===== src/rtl/serial_adder_ctrl_pkg.sv =====
// Shared types and constants for the bit-serial adder controller.
// State encodings are fixed so that display logic can decode the state.
package serial_adder_ctrl_pkg;

  localparam int unsigned DefaultWidth = 8;

  typedef enum logic [1:0] {
    StIdle = 2'd0,
    StRun  = 2'd1,
    StDone = 2'd2
  } state_e;

endpackage


===== src/rtl/serial_adder_ctrl_if.sv =====
// Request/result bundle between the operand source and the serial adder controller.
interface serial_adder_ctrl_if #(
  parameter int unsigned Width = 8
);

  logic             start;
  logic [Width-1:0] a;
  logic [Width-1:0] b;
  logic             cin;
  logic             busy;
  logic             done;
  logic [Width-1:0] s;
  logic             cout;

  modport master (
    output start, a, b, cin,
    input  busy, done, s, cout
  );

  modport slave (
    input  start, a, b, cin,
    output busy, done, s, cout
  );

endinterface


===== src/rtl/serial_adder_ctrl_full_adder.sv =====
// Single-bit full adder shared by the serial controller.
module serial_adder_ctrl_full_adder (
  input  logic a,
  input  logic b,
  input  logic cin,
  output logic s,
  output logic cout
);

  assign s    = a ^ b ^ cin;
  assign cout = (a & b) | (cin & (a ^ b));

endmodule


===== src/rtl/serial_adder_ctrl.sv =====
// Bit-serial adder: one full adder sequenced LSB first over Width cycles,
// with a registered result and a one-cycle done pulse.
module serial_adder_ctrl
  import serial_adder_ctrl_pkg::*;
#(
  parameter int unsigned Width = DefaultWidth
) (
  input logic               clk,
  input logic               rst_n,
  serial_adder_ctrl_if.slave bus
);

  localparam int unsigned     CntW    = (Width > 1) ? $clog2(Width) : 1;
  localparam logic [CntW-1:0] LastCnt = CntW'(Width - 1);

  state_e           state_q, state_d;
  logic [Width-1:0] a_sh_q, b_sh_q, s_sh_q, s_q;
  logic             carry_q, cout_q;
  logic [CntW-1:0]  bit_cnt_q;
  logic             accept, last_bit, busy, done;
  logic             fa_s, fa_cout;

  serial_adder_ctrl_full_adder u_full_adder (
    .a   (a_sh_q[0]),
    .b   (b_sh_q[0]),
    .cin (carry_q),
    .s   (fa_s),
    .cout(fa_cout)
  );

  assign last_bit = (bit_cnt_q == LastCnt);

  always_ff @(posedge clk) begin
    if (!rst_n) begin
      state_q <= StIdle;
    end else begin
      state_q <= state_d;
    end
  end

  always_comb begin
    state_d = state_q;
    accept  = 1'b0;
    busy    = 1'b0;
    done    = 1'b0;
    case (state_q)
      StIdle: begin
        if (bus.start) begin
          accept  = 1'b1;
          state_d = StRun;
        end
      end
      StRun: begin
        busy = 1'b1;
        if (last_bit) state_d = StDone;
      end
      StDone: begin
        done = 1'b1;
        // Back-to-back: the done cycle may accept the next request.
        if (bus.start) begin
          accept  = 1'b1;
          state_d = StRun;
        end else begin
          state_d = StIdle;
        end
      end
      default: state_d = StIdle;
    endcase
  end

  always_ff @(posedge clk) begin
    if (!rst_n) begin
      a_sh_q    <= '0;
      b_sh_q    <= '0;
      s_sh_q    <= '0;
      s_q       <= '0;
      carry_q   <= 1'b0;
      cout_q    <= 1'b0;
      bit_cnt_q <= '0;
    end else if (accept) begin
      a_sh_q    <= bus.a;
      b_sh_q    <= bus.b;
      carry_q   <= bus.cin;
      bit_cnt_q <= '0;
    end else if (state_q == StRun) begin
      a_sh_q    <= a_sh_q >> 1;
      b_sh_q    <= b_sh_q >> 1;
      s_sh_q    <= {fa_s, s_sh_q[Width-1:1]};
      carry_q   <= fa_cout;
      bit_cnt_q <= bit_cnt_q + CntW'(1);
      if (last_bit) begin
        s_q    <= {fa_s, s_sh_q[Width-1:1]};
        cout_q <= fa_cout;
      end
    end
  end

  assign bus.busy = busy;
  assign bus.done = done;
  assign bus.s    = s_q;
  assign bus.cout = cout_q;

endmodule


===== src/flat_wrapper.sv =====
// flat-port wrapper written by rule: the top's interface ports become plain ports
module serial_adder_ctrl_flat import serial_adder_ctrl_pkg::*;
#(
  parameter int unsigned Width = DefaultWidth
)
  (clk, rst_n, bus_start, bus_a, bus_b, bus_cin, bus_busy, bus_done, bus_s, bus_cout);
  serial_adder_ctrl_if #(.Width(Width)) bus_i ();
  input logic clk;
  input logic rst_n;
  input wire logic [$bits(bus_i.start)-1:0] bus_start;
  input wire logic [$bits(bus_i.a)-1:0] bus_a;
  input wire logic [$bits(bus_i.b)-1:0] bus_b;
  input wire logic [$bits(bus_i.cin)-1:0] bus_cin;
  output wire logic [$bits(bus_i.busy)-1:0] bus_busy;
  output wire logic [$bits(bus_i.done)-1:0] bus_done;
  output wire logic [$bits(bus_i.s)-1:0] bus_s;
  output wire logic [$bits(bus_i.cout)-1:0] bus_cout;
  assign bus_i.start = bus_start;
  assign bus_i.a = bus_a;
  assign bus_i.b = bus_b;
  assign bus_i.cin = bus_cin;
  assign bus_busy = bus_i.busy;
  assign bus_done = bus_i.done;
  assign bus_s = bus_i.s;
  assign bus_cout = bus_i.cout;
  serial_adder_ctrl #(.Width(Width)) u_core (.clk(clk), .rst_n(rst_n), .bus(bus_i));
endmodule

===== config.mk =====
export PLATFORM = asap7
export DESIGN_NAME = serial_adder_ctrl_flat
export DESIGN_NICKNAME = d
export VERILOG_FILES = /design/src/rtl/serial_adder_ctrl_pkg.sv /design/src/rtl/serial_adder_ctrl_if.sv /design/src/rtl/serial_adder_ctrl_full_adder.sv /design/src/rtl/serial_adder_ctrl.sv /design/src/flat_wrapper.sv
export SDC_FILE = /design/constraint.sdc
export NUM_CORES = 1
export LEC_CHECK = 0
export BUFFER_PORTS_ARGS = -buffer_cell BUFx2_ASAP7_75t_R
export CAP_MARGIN = 10
export CELL_PAD_IN_SITES_DETAIL_PLACEMENT = 1
export CELL_PAD_IN_SITES_GLOBAL_PLACEMENT = 2
export CORE_MARGIN = 1.2
export CORE_UTILIZATION = 33
export CORNER = BC
export DETAILED_ROUTE_END_ITERATION = 12
export PLACE_DENSITY = 0.83
export SETUP_SLACK_MARGIN = 2.0
export SLEW_MARGIN = 15
export SYNTH_ARGS = -nofsm -noshare
export SYNTH_HDL_FRONTEND = slang
export SYNTH_SLANG_ARGS = --single-unit
export TNS_END_PERCENT = 50

===== constraint.sdc =====
# times in ps, capacitances in fF
create_clock -name clk -period 130 [get_ports clk]
set_input_delay 26 -clock clk [delete_from_list [all_inputs] [get_ports clk]]
set_output_delay 26 -clock clk [all_outputs]
set_load 2 [all_outputs]

# Yosys cells after proc, flatten, opt, wreduce, memory -nomap -nowiden
# Cells that the tools add are included.
dict set report word_totals {
  regBits 39
  out_inout_bits 11
  elab_cells 42
}
dict set report classes {
  addsub 1
  n_eq_ne 5
  muxes 14
  bitwise 7
  n_reduce_logical 7
}
# op n
set op_table {}
lappend op_table {{2-to-1 mux 8 bit} 4}
lappend op_table {{2-to-1 mux 1 bit} 7}
lappend op_table {{one-hot mux 2 bit (3 select lines)} 1}
lappend op_table {{2-to-1 mux 2 bit} 2}
lappend op_table {{AND reduction 2 bit} 2}
lappend op_table {{OR reduction 2 bit} 2}
lappend op_table {{adder 3 x 1 -> 3 bit, second input constant} 1}
lappend op_table {{== test 3 bit, second input constant} 1}
lappend op_table {{AND reduction 3 bit} 1}
lappend op_table {{bitwise AND 1 bit} 2}
lappend op_table {{== test 2 x 1 -> 1 bit, second input constant} 1}
lappend op_table {{== test 2 bit, second input constant} 1}
lappend op_table {{logical NOT 2 bit} 1}
lappend op_table {{inequality test 2 x 1 -> 1 bit, second input constant} 1}
lappend op_table {{inequality test 2 bit, second input constant} 1}
lappend op_table {{inverter 1 bit} 2}
lappend op_table {{nonzero test 2 bit} 1}
lappend op_table {{XOR 1 bit} 2}
lappend op_table {{bitwise OR 1 bit} 1}

# Depth between registers and ports, before layout
# Gate-level depths: netlist of the first run.
dict set report logic_depth {
  ltp_word 5
  depth_mapped 5
  ltp_nobuf 5
}

# Hierarchy
# From an unflattened synthesis of the first run, not the netlist that was laid out.
dict set report unflattened {
  cells_unflattened 197
  hier_area_um2 25.952
}
# module n_inst cells_each area_each_um2
set modules_own_cells {}
lappend modules_own_cells {serial_adder_ctrl 1 194 25.602}
lappend modules_own_cells {serial_adder_ctrl_full_adder 1 3 0.350}

# Worst setup path after synthesis of the first run
# Ideal clock, no wire load.
dict set report synth_timing {
  path_kind {reg-to-reg}
  startpoint {reg u_core.bit_cnt_q[0]}
  endpoint {reg u_core.s_q[1], in the netlist u_core.bus.s[1]}
  setup_ps 10.2
  t_arrival_ps 137.5
  path_slack_ps -17.7
  path_stages_with_launch 5
  path_buffers 1
  cell_sequence {DFFHQNx1 > OR3x1 > BUFx6f > OR4x1 > OA211x2}
}
dict set report synth_between {
  elab_chain_cells 2
}
# item line_no
set synth_rtl {}
lappend synth_rtl {{start, declared} serial_adder_ctrl.sv:19} ;# logic [CntW-1:0] bit_cnt_q;
lappend synth_rtl {{start signal, assigned} serial_adder_ctrl.sv:90} ;# bit_cnt_q <= bit_cnt_q + CntW'(1);
lappend synth_rtl {{== test 3 bit} serial_adder_ctrl.sv:31} ;# assign last_bit = (bit_cnt_q == LastCnt);
lappend synth_rtl {{AND reduction 3 bit (no source line)} -}
lappend synth_rtl {{end signal, assigned} serial_adder_ctrl.sv:92} ;# s_q <= {fa_s, s_sh_q[Width-1:1]};
lappend synth_rtl {{end, declared} serial_adder_ctrl.sv:17} ;# logic [Width-1:0] a_sh_q, b_sh_q, s_sh_q, s_q;
# No other way between the ends.
# A chain may end at the register's enable or synchronous reset.

# Worst setup path in the final report of the first run
dict set report layout_timing {
  startpoint {reg u_core.state_q[0]}
  endpoint {out bus_done}
}
dict set report layout_between {
  elab_chain_cells 2
}
# item line_no
set layout_rtl {}
lappend layout_rtl {{start, declared} serial_adder_ctrl.sv:16} ;# state_e state_q, state_d;
lappend layout_rtl {{start signal, assigned} serial_adder_ctrl.sv:35} ;# state_q <= StIdle;
lappend layout_rtl {{start signal, assigned} serial_adder_ctrl.sv:37} ;# state_q <= state_d;
lappend layout_rtl {{== test 2 bit} serial_adder_ctrl.sv:46} ;# case (state_q)
lappend layout_rtl {{2-to-1 mux 1 bit} serial_adder_ctrl.sv:46}
lappend layout_rtl {{end, declared} flat_wrapper.sv:15} ;# output wire logic [$bits(bus_i.done)-1:0] bus_done;
# No other way between the ends.

==> results_dict.tcl, run 1 <==
set metrics [dict create \
    status "finished, violations left" \
    violations "setup timing" \
    seqPwrFrac_pct 42.5 \
    hpwl_um 385 \
    synth_area_leader_cell "DFFHQNx1" \
    p_leak_nw 25.3 \
    wl_per_cell_um 1.91 \
    wirelength_um 639 \
    synth_nets 218 \
    io_buffers 30 \
    irDropWorstVdd_uv 7890 \
    syn2layout_area_growth_pct 40.3 \
    intPower_mw 0.871 \
    worstSetupEndpointType "primary output" \
    die_w_um 11.3 \
    path_clk_slew_ps 30 \
    syn_inst 197 \
    m2_length_um 245 \
    start_util_pct 34.0 \
    slew_violations 0 \
    core-area_um2 76.0 \
    timing.fmax_ghz 5.74 \
    numCtsBuffers 5 \
    finalCritPeriodShare_pct 134 \
    cts-root-buf "BUFx2" \
    power.switching_mw 0.280 \
    drc 0 \
    finalNonFillerCells 334 \
    critPathRequiredTime_ps 104 \
    clk_latency_ps 41 \
    gp_congestion 0.530 \
    rows 32 \
    cp_max_fo 3 \
    placed_cells 301 \
    worst_pin_slew_ps 33.6 \
    whs_ps 6.99 \
    tns_ps -876 \
    ant_nets 0 \
    drive_above_1_share_pct 51.5 \
    syn_avg_cell_area_um2 0.131 \
    grt_pass1_wl_um 978 \
    wl_m3_um 318 \
    clock_sinks 38 \
    synth_top_area_share_pct 42.8 \
    vias 2179 \
    final_hold_viol_count 0 \
    track_usage_pct 6.04 \
    maxCapViolCount 0 \
    synth_warnings 1 \
    comb_power_share_pct 20.5 \
    postLayoutCoreUtil_pct 47.7 \
    total_power_mw 1.15 \
    period_minus_slack_ps 174 \
    grt_max_degree 27 \
    synthTopCellsByArea "DFFHQNx1, OA211x2, INVx1" \
    drt-initial-drc-count 47 \
    syn_area_um2 25.9 \
    dr.pass1.iters 3 \
    diodes 0 \
    m4_length_um 52 \
    cellPowerDensity_nw_per_um2 31700 \
    n_fill_cell 493 \
    rsz0062_at_grt "yes" \
    critPathLaunchType "flop" \
    fin_area_um2 36.3 \
    ys_seq_area_share_pct 42.8 \
    top_layer_used "M5" \
    layout_setup_ws_ps -44.1 \
    place_ws_ps -20.4 \
    fin_worst_skew_ps 3.69 \
    swShare_pct 24.4 \
    die_area_um2 127 \
    grt_pass1_vias 2106 \
    ys_types 25 \
    dieHeight_um 11.3 \
    overflow 0 \
    placed_area_um2 31.2 \
    cp.arrival_ps 148 \
    drt-vias-per-instance 6.52 \
    slew_headroom_pct 89.5 \
    cts_tree "done" \
    hp-class "in -> reg" \
    crit_type "reg -> out" \
    clk_path_buf_depth 2 \
    setup_viol 45 \
    nets 290 \
    ios 31 \
    clkPwrFrac_pct 37.0 \
    cts-htree-levels 2 \
    ys_ff_latch 38 \
]
==> power by group through the flow <==
| stage | registers, mW | clock network, mW | logic [mW] |
|---|---|---|---|
| global route | 0.491 | 0.440 | 0.245 |
| floorplan | 0.506 | 0 | 0.137 |
| CTS | 0.489 | 0.429 | 0.220 |
| finish | 0.489 | 0.426 | 0.236 |
| global placement | 0.506 | 0 | 0.182 |
| detailed placement | 0.506 | 0 | 0.183 |
==> Yosys cell counts, drive strengths merged <==
library cell  instances
FA                    1
OR4                  10
OR3                  10
INV                  36
NOR2                  1
OA21                  6
AO32                 10
AND4                  1
AOI221                5
AND3                  6
OAI21                 7
DFFHQN               38
NAND2                 2
OA211                21
AO21                 13
AO31                  2
BUF                  17
AND2                 11
==> sequential cells by signal, summed over array words and instances, names as in the netlist <==
| register | cells |
|---|---|
| u_core.a_sh_q | 8 |
| u_core.b_sh_q | 8 |
| u_core.bus.s | 8 |
| u_core.s_sh_q | 7 |
| u_core.bit_cnt_q | 3 |
| u_core.state_q | 2 |
| u_core.bus.cout | 1 |
| u_core.carry_q | 1 |
==> routing by layer <==
layer,global-route usage [%],vias up
M4,2.12,20
M2,12.8,1213
M1,-,837
M5,1.20,0
M7,0,-
M3,13.0,109
M6,0,0
==> cell families (layout without fill, tap and decap cells) <==
logic type | Yosys count | after routing | share of synthesized area [%]
AND/OR/NAND/NOR | 41 | 42 | 14.7
buffers and inverters | 53 | 125 | 12.0
flip-flops | 38 | 38 | 42.8
adder cells (fa/ha/maj) | 1 | 1 | 0.789
AO/OA/AOI/OAI | 64 | 64 | 29.7
==> critical path, cell delays in order (launching register included) <==
cell      delay (ps)
DFFHQNx1          49
BUFx3             20
BUFx6f            13
AND2x4            13
BUFx6f            11
==> placed cells by master (no fill, tap or decap) <==
master and n:
DFFHQNx1 38, INVx1 31, BUFx3 31, BUFx2 29, BUFx6f 23, OA211x2 21
AO21x1 13, AO32x1 10, OR4x1 10, OR3x1 9, AND2x2 8, OAI21x1 7
OA21x2 6, AND3x1 6, AOI221x1 5, INVx2 4, AND2x4 3, NAND2x2 2
INVx3 2, AND4x2 2, AO31x2 2, BUFx24 2, BUFx4f 2, NOR2x1 1
OR3x2 1, FAx1 1, BUFx12f 1
==> final cells by class <==
type                            instances  area [um^2]  area share, %
Multi-Input combinational cell        107         12.1           33.2
Sequential cell                        38         11.1           30.5
Timing Repair Buffer                   81         8.31           22.9
Tap cell                               64         1.87           5.14
Inverter                               36         1.66           4.58
Clock buffer                            7         1.24           3.42
Clock inverter                          1       0.0729          0.201
==> final timing paths <==
check,startpoint,end,slack [ps],cells after the start
min reg2reg,u_core.a_sh_q[4],u_core.a_sh_q[4],40,1
min,bus_b[7],u_core.b_sh_q[7],7,3
max,u_core.state_q[0],bus_done,-44,4
max reg2reg,u_core.state_q[0],u_core.b_sh_q[0],-43,7
==> what timing repair did <==
action / 4_1_cts / 5_1_grt
setup buffers: 17 / 5
hold buffers: 4 / 1
gates cloned: 1 / 1
resized for setup: 45 / 9
pin swaps: 18 / 12
hold endpoints to repair: 4 / 1
endpoints found under the setup margin: 49 / 49
Power figures use the tool's default switching activity.
==> run 2, diff against run 1 <==
--- a/config.mk
+++ b/config.mk
@@ -7,13 +7,11 @@
 export LEC_CHECK = 0
 export BUFFER_PORTS_ARGS = -buffer_cell BUFx2_ASAP7_75t_R
 export CAP_MARGIN = 10
-export CELL_PAD_IN_SITES_DETAIL_PLACEMENT = 1
-export CELL_PAD_IN_SITES_GLOBAL_PLACEMENT = 2
 export CORE_MARGIN = 1.2
-export CORE_UTILIZATION = 33
+export CORE_UTILIZATION = 39
 export CORNER = BC
 export DETAILED_ROUTE_END_ITERATION = 12
-export PLACE_DENSITY = 0.83
+export PLACE_DENSITY = 0.69
 export SETUP_SLACK_MARGIN = 2.0
 export SLEW_MARGIN = 15
 export SYNTH_ARGS = -nofsm -noshare
==> run 2 against run 1 <==
Net effect: the flow still finishes with violations (setup timing); worst setup slack improved by 9.4 ps; count of clock-buffer cells in the layout increased by 1; cell count decreased by 3.0%; via count decreased by 6.5%; power decreased by 14%; sequential cell count unchanged; die area decreased by 12%; clock power decreased by 35%; clock skew decreased by 0.22 ps; global-route usage increased by 0.097 points; critical path type unchanged.
==> results_dict.tcl, run 2 (synthesis results as in run 1) <==
set metrics [dict create \
    drt-vias-per-instance 6.29 \
    wl_m3_um 279 \
    placed_cells 297 \
    cp.arrival_ps 139 \
    seq_area_um2 11.1 \
    layout_setup_ws_ps -34.7 \
    slew_headroom_pct 83.3 \
    final_common_cell "DFFHQNx1" \
    clk_latency_ps 39 \
    clock_sinks 38 \
    violations "setup timing" \
    slew_violations 0 \
    maxCapViolCount 0 \
    top_layer_used "M5" \
    multiInputGateArea_um2 12.0 \
    critPathLaunchType "flop" \
    m4_length_um 41 \
    grt_pass1_wl_um 880 \
    fin_area_um2 35.3 \
    nets 286 \
    seqPwrFrac_pct 49.4 \
    syn2layout_area_growth_pct 36.4 \
    timing.fmax_ghz 6.07 \
    fin_worst_skew_ps 3.47 \
    rsz0062_at_grt "yes" \
    p_leak_nw 24.9 \
    grt_pass1_vias 1953 \
    gp_congestion 0.527 \
    start_util_pct 40.8 \
    n_fill_cell 311 \
    placed_area_um2 31.3 \
    clk_path_buf_depth 2 \
    cts-root-buf "BUFx2" \
    core-area_um2 63.4 \
    worst_pin_slew_ps 53.5 \
    drc 0 \
    setup_viol 40 \
    intPower_mw 0.733 \
    comb_power_share_pct 22.5 \
    swShare_pct 25.8 \
    cts_tree "done" \
    die_area_um2 111 \
    critPathRequiredTime_ps 104 \
    drive_above_1_share_pct 50.8 \
    startpoint "u_core.state_q[1]" \
    hpwl_um 368 \
    m2_length_um 206 \
    worstSetupEndpoint "bus_done" \
    rows 29 \
    wl_per_cell_um 1.69 \
    power.switching_mw 0.256 \
    grt_max_degree 23 \
    cts-htree-levels 2 \
    hp-class "in -> reg" \
    finalCritPeriodShare_pct 127 \
    finalNonFillerCells 324 \
    cp_max_fo 3 \
    numCtsBuffers 5 \
    period_minus_slack_ps 165 \
    total_power_mw 0.989 \
    ff2ff_path_depth 6 \
    final_hold_viol_count 0 \
    io_buffers 30 \
    vias 2038 \
    dr.pass1.iters 3 \
    ios 31 \
    r2r_slack_ps -25 \
    rr_endpoint "u_core.carry_q" \
    diodes 0 \
    worstSetupEndpointType "primary output" \
    final_cell_mix "DFFHQNx1, BUFx3, INVx1, BUFx2, OA211x2" \
    crit_type "reg -> out" \
    status "finished, violations left" \
    track_usage_pct 6.14 \
    wirelength_um 546 \
    overflow 0 \
    reg2reg_from "u_core.state_q[0]" \
    dieHeight_um 10.5 \
    path_clk_slew_ps 27 \
    place_ws_ps -21.5 \
    irDropWorstVdd_uv 5780 \
    drt-initial-drc-count 15 \
    ant_nets 0 \
    die_w_um 10.5 \
    cellPowerDensity_nw_per_um2 28000 \
    clkPwrFrac_pct 28.1 \
]
-- run 2: repair_timing --
item | CTS | global route
hold buffers | 2 | 1
cloned | 2 | 1
resized for setup | 32 | 11
pin swaps | 6 | 39
setup endpoints to repair | 49 | 49
hold endpoints to repair | 2 | 1
setup buffers | 10 | 6
-- run 2: final cells by class --
cell class / instances / share of cell area (%)
multi-input cells: 107 / 34.1
repair buffers: 77 / 22.7
clock buffers: 8 / 2.23
well taps: 58 / 4.80
inverters: 36 / 4.71
flip-flops and latches: 38 / 31.5
-- run 2: power groups by stage --
stage / sequential, mW / combinational, mW / clock [mW]
final: 0.489 / 0.222 / 0.278
after global routing: 0.490 / 0.232 / 0.292
after CTS: 0.489 / 0.202 / 0.281
after detailed placement: 0.506 / 0.183 / 0
after global placement: 0.506 / 0.181 / 0
after floorplan: 0.506 / 0.137 / 0
-- run 2: layer usage --
| layer | global-route usage [%] | vias up |
|---|---|---|
| M3 | 12.9 | 107 |
| M1 | - | 829 |
| M7 | 0 | - |
| M6 | 0 | 0 |
| M5 | 1.81 | 0 |
| M4 | 2.51 | 19 |
| M2 | 12.5 | 1083 |
-- run 2: per-stage QoR --
stage / TNS (ps) / utilization (%) / hold slack (ps)
final: -679 / 55.6 / 0.899
after CTS: -478 / 53.9 / 0.659
after global placement: -468 / 49.4 / 39.3
after detailed placement: -480 / 49.4 / 39.8
after global routing: -863 / 55.6 / -0.0833
after floorplan: -249 / - / 30.6
-- run 2: how the worst min path moves through the flow --
| stage | from | to | slack [ps] | cells after the start |
|---|---|---|---|---|
| 2_1_floorplan | bus_a[0] | u_core.a_sh_q[0] | 31 | 2 |
| 3_3_place_gp | u_core.a_sh_q[4] | u_core.a_sh_q[4] | 39 | 1 |
| 3_5_place_dp | u_core.a_sh_q[4] | u_core.a_sh_q[4] | 40 | 1 |
| 4_1_cts | bus_a[5] | u_core.a_sh_q[5] | 0.7 | 3 |
| 5_1_grt | bus_a[5] | u_core.a_sh_q[5] | -0.08 | 3 |
| 6_report | bus_a[5] | u_core.a_sh_q[5] | 0.9 | 3 |
-- run 2: worst max-delay path: stages, from the launching register on --
cell and delay, ps:
DFFHQNx1 50, INVx2 10, BUFx6f 14, AND2x4 13, BUFx6f 11
==> run 3, diff against run 2 <==
--- a/config.mk
+++ b/config.mk
@@ -5,7 +5,7 @@
 export SDC_FILE = /design/constraint.sdc
 export NUM_CORES = 1
 export LEC_CHECK = 0
-export BUFFER_PORTS_ARGS = -buffer_cell BUFx2_ASAP7_75t_R
+export BUFFER_PORTS_ARGS = -buffer_cell BUFx3_ASAP7_75t_R
 export CAP_MARGIN = 10
 export CORE_MARGIN = 1.2
 export CORE_UTILIZATION = 39
==> run 3 against run 2 <==
Net effect: the run still ends with setup timing unresolved; sequential share of layout area fell by 1.2 points; worst hold slack improved by 6.3 ps; critical path type unchanged; count of clock-buffer cells in the layout did not move; utilization rose by 2.2 points; design area rose by 3.9%; largest power group unchanged; global-route usage fell by 0.14 points; via count rose by 2.8%; register-to-register slack got worse by 3 ps; worst setup slack got worse by 5.7 ps; sequential power barely moved.
==> results_dict.tcl, run 3 (synthesis results as in run 1) <==
set metrics [dict create \
    syn2layout_area_growth_pct 41.7 \
    rows 29 \
    total_power_mw 1.10 \
    cpLargestDelayFamily "flip-flops" \
    hpwl_um 354 \
    worst_pin_slew_ps 37.4 \
    wirelength_um 559 \
    p_leak_nw 26.3 \
    final_common_cell "BUFx3" \
    hp-class "in -> reg" \
    clk_path_buf_depth 2 \
    m4_length_um 48 \
    setup_viol 40 \
    clock_sinks 38 \
    cp.arrival_ps 144 \
    ios 31 \
    worstSetupEndpointType "primary output" \
    cp.buffers_inverters 3 \
    track_usage_pct 6.00 \
    wl_m3_um 273 \
    numCtsBuffers 5 \
    multiInputGateArea_um2 12.1 \
    cpPeakStageDelay_ps 54 \
    gp_congestion 0.531 \
    core-area_um2 63.4 \
    io_buffers 30 \
    violations "setup timing" \
    cts-root-buf "BUFx2" \
    critPathLaunchType "flop" \
    fin_worst_skew_ps 3.10 \
    drt-vias-per-instance 6.31 \
    final_cell_mix "BUFx3, DFFHQNx1, INVx1, BUFx6f, OA211x2" \
    dieHeight_um 10.5 \
    grt_pass1_vias 1931 \
    n_fill_cell 310 \
    die_area_um2 111 \
    die_w_um 10.5 \
    diodes 0 \
    cellPowerDensity_nw_per_um2 30100 \
    grt_pass1_wl_um 881 \
    critPathRequiredTime_ps 104 \
    maxCapViolCount 0 \
    clk_latency_ps 39 \
    nets 294 \
    status "finished, violations left" \
    period_minus_slack_ps 170 \
    vias 2095 \
    start_util_pct 40.8 \
    grt_max_degree 27 \
    path_cells "INVx2, BUFx6f, AND2x4, BUFx6f" \
    cp_slowest_cell "DFFHQNx2" \
    whs_ps 7.24 \
    postLayoutCoreUtil_pct 57.8 \
    cts_tree "done" \
    overflow 0 \
    cts-htree-levels 2 \
    drive_above_1_share_pct 51.5 \
    slew_headroom_pct 88.3 \
    path_common_cell "BUFx6f" \
    final_hold_viol_count 0 \
    dr.pass1.iters 4 \
    cp_max_fo 4 \
    rsz0062_at_grt "yes" \
    finalCritPeriodShare_pct 131 \
    slew_violations 0 \
    wl_per_cell_um 1.68 \
    seq_area_um2 11.1 \
    layout_setup_ws_ps -40.4 \
    irDropWorstVdd_uv 7100 \
    path_clk_slew_ps 27 \
    m2_length_um 213 \
    drc 0 \
    crit_type "reg -> out" \
    ant_nets 0 \
    timing.fmax_ghz 5.87 \
    drt-initial-drc-count 41 \
]
-- run 3: changes by cell type in the layout (fill, tap and decap cells not counted), moves of 2 or more --
cell | before | now
BUFx3 | 34 | 53
AND2x4 | 3 | 5
INVx2 | 4 | 2
BUFx12f | 3 | 0
BUFx6f | 18 | 27
INVx1 | 31 | 33
BUFx2 | 28 | 10
AND4x2 | 2 | 0
-- run 3: repair_timing --
action	4_1_cts	5_1_grt
gates resized for setup	28	20
endpoints found under the setup margin	49	49
setup buffers	13	8
gates cloned	0	3
pin swaps	9	24
hold buffers	4	1
endpoints found under the hold margin	4	1
-- run 3: cell type report --
type | count | area share [%]
clock buffer | 8 | 3.14
inverter | 36 | 4.46
sequential | 38 | 30.3
tap | 58 | 4.62
timing repair buffer | 85 | 24.4
multi-input combinational | 107 | 33.1
-- run 3: path summary, 6_finish.rpt --
path,start,end,slack (ps),cells after the start
max,u_core.state_q[1],bus_done,-40,4
min,bus_a[3],u_core.a_sh_q[3],7,3
max reg2reg,u_core.state_q[1],u_core.bus.s[4],-28,6
min reg2reg,u_core.a_sh_q[4],u_core.a_sh_q[4],40,1
-- run 3: tightest hold or removal path, cell delays in order --
cell and delay (ps):
BUFx3 10, AND2x2 12, AO32x1 13
-- run 3: stage by stage --
stage	setup TNS, ps	setup WS, ps	instances	instance area (um^2)
after floorplan	-249	-16.7	197	26.2
after global placement	-354	-17.5	298	31.7
after detailed placement	-350	-18.4	298	31.7
after CTS	-445	-38.2	323	35.3
after global routing	-918	-45.5	332	36.6
final	-729	-40.4	332	36.6
-- run 3: per-layer routing --
metal	up-vias	track usage, %	part of all wire, %
M7	-	0	0
M6	0	0	0
M5	0	2.15	4.1
M4	22	2.25	8.6
M3	133	12.0	49
M2	1097	12.7	38
M1	843	-	-
-- run 3: where the power goes --
group          switching (mW)  internal [mW]
Clock                   0.157          0.225
Combinational          0.0984          0.136
Sequential             0.0129          0.475
